===== config.mk =====
export PLATFORM = asap7
export DESIGN_NAME = dmem_arbiter
export DESIGN_NICKNAME = d
export VERILOG_FILES = /design/src/rtl/dmem_arbiter.sv
export SDC_FILE = /design/constraint.sdc
export NUM_CORES = 1
export LEC_CHECK = 0
export BUFFER_PORTS_ARGS = -buffer_cell BUFx4_ASAP7_75t_R
export CAP_MARGIN = 20
export CORE_UTILIZATION = 30
export CORNER = TC
export DETAILED_ROUTE_END_ITERATION = 7
export GPL_TIMING_DRIVEN = 0
export SLEW_MARGIN = 10
export SYNTH_ARGS = -nofsm -noshare
export SYNTH_HDL_FRONTEND = slang
export SYNTH_SLANG_ARGS = --single-unit

===== constraint.sdc =====
# times in ps, capacitances in fF
create_clock -name clk -period 1490 [get_ports clk]
set_input_delay 372.5 -clock clk [delete_from_list [all_inputs] [get_ports clk]]
set_output_delay 372.5 -clock clk [all_outputs]
set_load 2 [all_outputs]

===== src/rtl/dmem_arbiter.sv =====
// dmem_arbiter: shares one data-memory port between two requesters.
// Round-robin arbitration with a burst quantum; reads take two cycles
// (issue, then RD_WAIT), writes complete in the grant cycle.
module dmem_arbiter #(
    parameter int B         = 8,
    parameter int N         = 8,
    parameter int MAX_BURST = 4
) (
    input  logic           clk,
    input  logic           rst,
    input  logic           req0,
    input  logic           req1,
    input  logic           we0,
    input  logic           we1,
    input  logic [N-1:0]   addr0,
    input  logic [N-1:0]   addr1,
    input  logic [4*B-1:0] wdata0,
    input  logic [4*B-1:0] wdata1,
    output logic           gnt0,
    output logic           gnt1,
    output logic           rvalid0,
    output logic           rvalid1,
    output logic [4*B-1:0] rdata0,
    output logic [4*B-1:0] rdata1,
    output logic [N-1:0]   mem_r_addr,
    output logic [N-1:0]   mem_w_addr,
    output logic           mem_r_en,
    output logic           mem_w_en,
    output logic [4*B-1:0] mem_w_data,
    input  logic [4*B-1:0] mem_r_data
);

    localparam int W  = 4 * B;
    localparam int CW = $clog2(MAX_BURST + 1);
    localparam logic [CW-1:0] CNT_MAX  = CW'(MAX_BURST);
    localparam logic [CW-1:0] CNT_ONE  = CW'(1);
    localparam logic [CW-1:0] CNT_ZERO = CW'(0);

    typedef enum logic [0:0] {
        ST_IDLE    = 1'b0,
        ST_RD_WAIT = 1'b1
    } state_t;

    state_t          r_state;
    logic            r_ptr;       // port that wins when both request
    logic            r_last;      // port granted most recently
    logic [CW-1:0]   r_cnt;       // consecutive grants to r_last
    logic            r_rd_port;   // port owning the outstanding read
    logic            r_rvalid0;
    logic            r_rvalid1;
    logic [W-1:0]    r_rdata0;
    logic [W-1:0]    r_rdata1;

    state_t          w_state_next;
    logic            w_gnt0;
    logic            w_gnt1;
    logic            w_grant;
    logic            w_port;
    logic            w_we;
    logic            w_other_req;
    logic [N-1:0]    w_addr;
    logic [W-1:0]    w_wdata;
    logic            w_ptr_next;
    logic            w_last_next;
    logic [CW-1:0]   w_cnt_next;
    logic [CW-1:0]   w_cnt_inc;
    logic            w_rd_port_next;

    // Arbitration, next state and memory-side drive for this cycle
    always_comb begin
        w_state_next = r_state;
        w_gnt0       = 1'b0;
        w_gnt1       = 1'b0;
        if (rst) begin
            w_state_next = ST_IDLE;
        end else begin
            case (r_state)
                ST_IDLE: begin
                    if (req0 && req1) begin
                        if (r_ptr) begin
                            w_gnt1 = 1'b1;
                        end else begin
                            w_gnt0 = 1'b1;
                        end
                    end else if (req0) begin
                        w_gnt0 = 1'b1;
                    end else if (req1) begin
                        w_gnt1 = 1'b1;
                    end else begin
                        w_gnt0 = 1'b0;
                    end
                end
                ST_RD_WAIT: begin
                    w_state_next = ST_IDLE;
                end
                default: begin
                    w_state_next = ST_IDLE;
                end
            endcase
        end

        w_grant     = w_gnt0 | w_gnt1;
        w_port      = w_gnt1;
        w_we        = w_gnt1 ? we1 : we0;
        w_addr      = w_gnt1 ? addr1 : addr0;
        w_wdata     = w_gnt1 ? wdata1 : wdata0;
        w_other_req = w_gnt1 ? req0 : req1;

        mem_r_en   = w_grant & ~w_we;
        mem_w_en   = w_grant & w_we;
        mem_r_addr = mem_r_en ? w_addr : {N{1'b0}};
        mem_w_addr = mem_w_en ? w_addr : {N{1'b0}};
        mem_w_data = mem_w_en ? w_wdata : {W{1'b0}};

        if (mem_r_en) begin
            w_state_next   = ST_RD_WAIT;
            w_rd_port_next = w_port;
        end else begin
            w_rd_port_next = r_rd_port;
        end
    end

    // Burst counter and priority pointer; they move only on a grant
    always_comb begin
        w_ptr_next  = r_ptr;
        w_last_next = r_last;
        w_cnt_next  = r_cnt;
        w_cnt_inc   = (r_cnt >= CNT_MAX) ? CNT_MAX : (r_cnt + CNT_ONE);
        if (w_grant) begin
            w_last_next = w_port;
            if (w_port == r_last) begin
                if ((w_cnt_inc == CNT_MAX) && w_other_req) begin
                    w_ptr_next = ~w_port;
                    w_cnt_next = CNT_ZERO;
                end else begin
                    w_cnt_next = w_cnt_inc;
                end
            end else begin
                w_ptr_next = ~w_port;
                w_cnt_next = CNT_ONE;
            end
        end else begin
            w_cnt_next = r_cnt;
        end
    end

    // State, arbitration bookkeeping and read-return registers
    always_ff @(posedge clk or posedge rst) begin
        if (rst) begin
            r_state   <= ST_IDLE;
            r_ptr     <= 1'b0;
            r_last    <= 1'b0;
            r_cnt     <= CNT_ZERO;
            r_rd_port <= 1'b0;
            r_rvalid0 <= 1'b0;
            r_rvalid1 <= 1'b0;
            r_rdata0  <= {W{1'b0}};
            r_rdata1  <= {W{1'b0}};
        end else begin
            r_state   <= w_state_next;
            r_ptr     <= w_ptr_next;
            r_last    <= w_last_next;
            r_cnt     <= w_cnt_next;
            r_rd_port <= w_rd_port_next;
            r_rvalid0 <= (r_state == ST_RD_WAIT) && (r_rd_port == 1'b0);
            r_rvalid1 <= (r_state == ST_RD_WAIT) && (r_rd_port == 1'b1);
            if ((r_state == ST_RD_WAIT) && (r_rd_port == 1'b0)) begin
                r_rdata0 <= mem_r_data;
            end
            if ((r_state == ST_RD_WAIT) && (r_rd_port == 1'b1)) begin
                r_rdata1 <= mem_r_data;
            end
        end
    end

    assign gnt0    = w_gnt0;
    assign gnt1    = w_gnt1;
    assign rvalid0 = r_rvalid0;
    assign rvalid1 = r_rvalid1;
    assign rdata0  = r_rdata0;
    assign rdata1  = r_rdata1;

endmodule

Word level (Yosys, flattened, before mapping)
Index checks and enable logic that the tools add are counted.

storage, ports and cells
  register bits = 73
  logic and storage cells = 49

cells by class
  order comparisons = 1
  $add $sub $neg = 1
  reductions and logical operators = 5
  muxes and demuxes = 24
  bitwise logic cells = 6
  equal/unequal tests = 3

operators by type and width
  cell                                                    count
  two-way mux 32 bit                                      2
  two-way mux 8 bit                                       3
  two-way mux 1 bit                                       16
  two-way mux 3 bit                                       3
  logical AND 1 bit                                       4
  adder 3 x 1 -> 3 bit (second input constant)            1
  == test 3 bit (second input constant)                   1
  >= comparator 3 bit (second input constant)             1
  inverter 1 bit                                          3
  AND 1 bit                                               2
  inequality test 2 x 1 -> 1 bit (second input constant)  1
  AND reduction 2 bit                                     1
  == test 1 bit                                           1
  OR 1 bit                                                1

Depth between registers and ports, before layout
  depth in word-level cells = 9
  mapped depth = 7
  mapped depth without buffers = 5

Worst setup path before layout
No wires, ideal clock.

  path type = input-to-output
  start point = input port rst
  end point = output port mem_r_en
  path slack = 355.3 ps
  path buffers = 2
  stages on the path = 5
  arrival time = 762.2 ps
  cells stage by stage = INVx1 -> OA211x2 -> BUFx2 -> BUFx2 -> AND3x1

between the ends
  word-level cells in the longest chain between the ends = 4
  elaborated cells between the ends (all ways) = 6
  classes of those cells = mux (3); bitwise (3)

ends and longest elaborated chain
  what                line  RTL
  start: declaration  10    input logic rst,
  two-way mux 1 bit   74    if (rst) begin
  two-way mux 1 bit   104   w_we = w_gnt1 ? we1 : we0;
  inverter 1 bit      109   mem_r_en = w_grant & ~w_we;
  AND 1 bit *         109
  end: declaration    27    output logic mem_r_en,

Mark *: on every way between the ends. The rest lies on a longest branch, timed or not.

Final worst setup path
Same ends and word-level chain as after synthesis.

==> results.sh <==
export IMPL_via_count=5874
export IMPL_max_clock_path_buffers=2
export IMPL_slowest_cp_cell="INVx3"
export IMPL_ant_nets=0
export IMPL_io_buffer_count=234
export IMPL_finalWirelength_mm=1.991
export IMPL_crit_required_ps=1118
export IMPL_die_width_um=16.62
export IMPL_synth_seq_area_share=0.4315
export IMPL_avgRoutedWirePerCell_um=2.136
export IMPL_crit_path_end_kind="output pin"
export IMPL_critPathTopFamily="buffers and inverters"
export IMPL_worst_slew_pin_transition_ps=126.8
export IMPL_syn_mean_instance_area_um2=0.1273
export IMPL_critical_path_n_buffers_inverters=5
export IMPL_result_of_the_run="completed"
export IMPL_syn2layout_area_growth_pct=49.90
export IMPL_cts_sinks=73
export IMPL_seq_power_share=0.345
export IMPL_post_cts_setup_inserts=0
export IMPL_dpl_instance_area_um2=94.61
export IMPL_globalRouteTotalUtil=0.08731
export IMPL_cts_hold_fix_buffers=0
export IMPL_worstSkewPairLatency_ps=63
export IMPL_fin_hold_ws_ps=65.11
export IMPL_worst_clock_skew_ps=4.679
export IMPL_drt_initial_drc_count=77
export IMPL_cap_violations=0
export IMPL_power_clock_fraction=0.120
export IMPL_fin_ws_ps=481.3
export IMPL_die_height_um=16.62
export IMPL_initial_core_util=0.3074
export IMPL_timing_critical_path_slowest_cell_delay_ps=49
export IMPL_first_global_vias=5916
export IMPL_setup_violations_final=0
export IMPL_yosysWarnings=1
export IMPL_yosys_area_top_type_share=0.4315
export IMPL_synthesis_instances=504
export IMPL_cp_max_fanout=39
export IMPL_unrepaired_setup_endpoints_after_global_routing="false"
export IMPL_design_final_nets=940
export IMPL_power_switching_uw=100.1
export IMPL_slew_headroom=0.6038
export IMPL_post_layout_total_power_uw=301.8
export IMPL_avgViaCountPerCell=6.303
export IMPL_worst_ep_arrival_time_ps=636
export IMPL_place_worst_setup_slack_ps=485.2
export IMPL_hold_path_class="reg2reg"
export IMPL_core_area_um2=208.6
export IMPL_share_comb_of_total_power=0.535
export IMPL_timing_hold_worst_path_depth=1
export IMPL_grt_max_degree=40
export IMPL_hold_viol_final=0
export IMPL_row_count=53
export IMPL_grt_first_pass_wirelength_mm=3.131
export IMPL_design_die_area_um2=276.3
export IMPL_critPathLaunchType="primary input"
export IMPL_cts_htree_levels=3
export IMPL_crit_start="rst"
export IMPL_syn_area_um2=64.14
export IMPL_n_fill_cell=1111
export IMPL_clk_transition_reported_paths_ps=22
export IMPL_crit_chain="BUFx4, INVx3, OA211x2, BUFx2, BUFx2, AND3x1, BUFx4"
export IMPL_final_layout_size_suffix_gt1_frac=0.5097
export IMPL_post_layout_nonfiller_instances=932
export IMPL_r2r_start="r_ptr$_DFFE_PP0P_"
export IMPL_tritoncts="done"
export IMPL_switching_share=0.3317
export IMPL_dpl_hpwl_mm=1.623
export IMPL_gp_congestion=0.5743
export IMPL_yosys_register_bits=73
export IMPL_cts_repair_resize_count=0
export IMPL_insertedDiodeCount=0
export IMPL_setup_crit_path_kind="in2out"
export IMPL_irDropWorstVdd_uv=906.7
export IMPL_maximum_clock_frequency_ghz=0.9914
export IMPL_synthTopCellsByArea="DFFASRHQNx1 43%, OA21x2 18%, AND3x1 13%"
export IMPL_tritoncts_num_buffers=9
export IMPL_finalCoreUtilization=0.4608
export IMPL_final_design_area_no_fill_um2=96.14
export IMPL_dp_cell_count=917
export IMPL_power_density_nw_per_um2=3139
export IMPL_worst_hold_start="r_cnt[1]$_DFFE_PP0P_"
export IMPL_ios=236
export IMPL_report_final_slew_viol_count=0
export IMPL_power_leakage_nw=84.27
export IMPL_reg2regPathDepth=5
export IMPL_post_route_drc_count=0
export IMPL_synth_distinct_cells=26
export IMPL_grt_overflow=0
export IMPL_netlist_top_cell_by_area="DFFASRHQNx1"
export IMPL_initial_drt_pass_iterations=2
export IMPL_path_depth=7
export IMPL_period_share=0.6770
export IMPL_cts_root_buf="BUFx4"
export IMPL_setup_tns_final_ps=0
export IMPL_intPower_uw=201.6
export IMPL_period_needed_ps=1009
[Yosys cell counts, drive strengths merged]
master and count:
NAND2 5, OR2 1, OAI22 1, OR3 35
XNOR2 1, INV 79, BUF 45, AO21 35
AND3 98, NOR2 1, AOI21 2, OAI21 3
DFFASRHQN 73, TIEHI 1, OA31 1, AND2 3
OR4 2, AND4 1, OA211 1, AOI211 1
OA21 115
[final timing paths]
check / endpoint / slack [ps]
setup / recovery: mem_r_en / 481
hold / removal: r_cnt[1]$_DFFE_PP0P_ / 65
setup reg to reg: r_cnt[0]$_DFFE_PP0P_ / 1216
hold reg to reg: r_cnt[1]$_DFFE_PP0P_ / 65
max in group asynchronous: rdata0[30]$_DFFE_PP0P_ / 1049
min in group asynchronous: r_ptr$_DFFE_PP0P_ / 339
[final cells by class]
cell class                      instances  area (µm²)  area share
Sequential cell                        73       27.67      0.2878
Clock buffer                           11       1.196     0.01244
Inverter                               79       3.572     0.03715
Timing Repair Buffer                  235       24.20      0.2517
Tie cell                               73       3.193     0.03321
Tap cell                              106       3.091     0.03215
Buffer                                 45       3.849     0.04004
Multi-Input combinational cell        306       29.03      0.3019
Clock inverter                          4      0.3353    0.003488
[sequential cells by signal, summed over array words and instances (netlist names)]
name	flops
r_ptr	1
rdata0	32
r_cnt	3
r_state	1
rdata1	32
r_rd_port	1
rvalid0	1
rvalid1	1
r_last	1
[cell families after synthesis]
group	count (synthesis)	synth area share
xor gates and xnor gates	1	0.002501
DFF	73	0.4315
AOI/OAI and AO/OA	159	0.2501
buffers and inverters	124	0.1153
and+or+nand+nor	146	0.2000
other	1	0.0006820
[metal layers]
metal | track usage | up-vias | wire length, µm
M7 | 0 | - | 0
M6 | 0 | 0 | 0
M5 | 0.02214 | 0 | 67
M4 | 0.06472 | 91 | 317
M3 | 0.1627 | 460 | 887
M2 | 0.1814 | 3069 | 719
M1 | - | 2254 | -
[power groups by stage]
| stage | Clock (mW) | Combinational (mW) | Sequential, mW |
|---|---|---|---|
| after floorplan | 0 | 0.0971 | 0.105 |
| after global placement | 0 | 0.161 | 0.106 |
| after detailed placement | 0 | 0.162 | 0.106 |
| after CTS | 0.0373 | 0.163 | 0.104 |
| after global routing | 0.0389 | 0.169 | 0.105 |
| final | 0.0361 | 0.162 | 0.104 |
[layout by cell type (no fill, tap or decap), drive strengths merged]
cell,n
BUF,291
OA21,115
AND3,98
INV,83
DFFASRHQN,73
TIEHI,73
OR3,35
AO21,35
NAND2,5
AND2,3
OAI21,3
AOI21,2
OR4,2
OR2,1
OA211,1
NOR2,1
XNOR2,1
AND4,1
AOI211,1
OA31,1
OAI22,1
No activity file was read; power rests on OpenSTA's default activity.
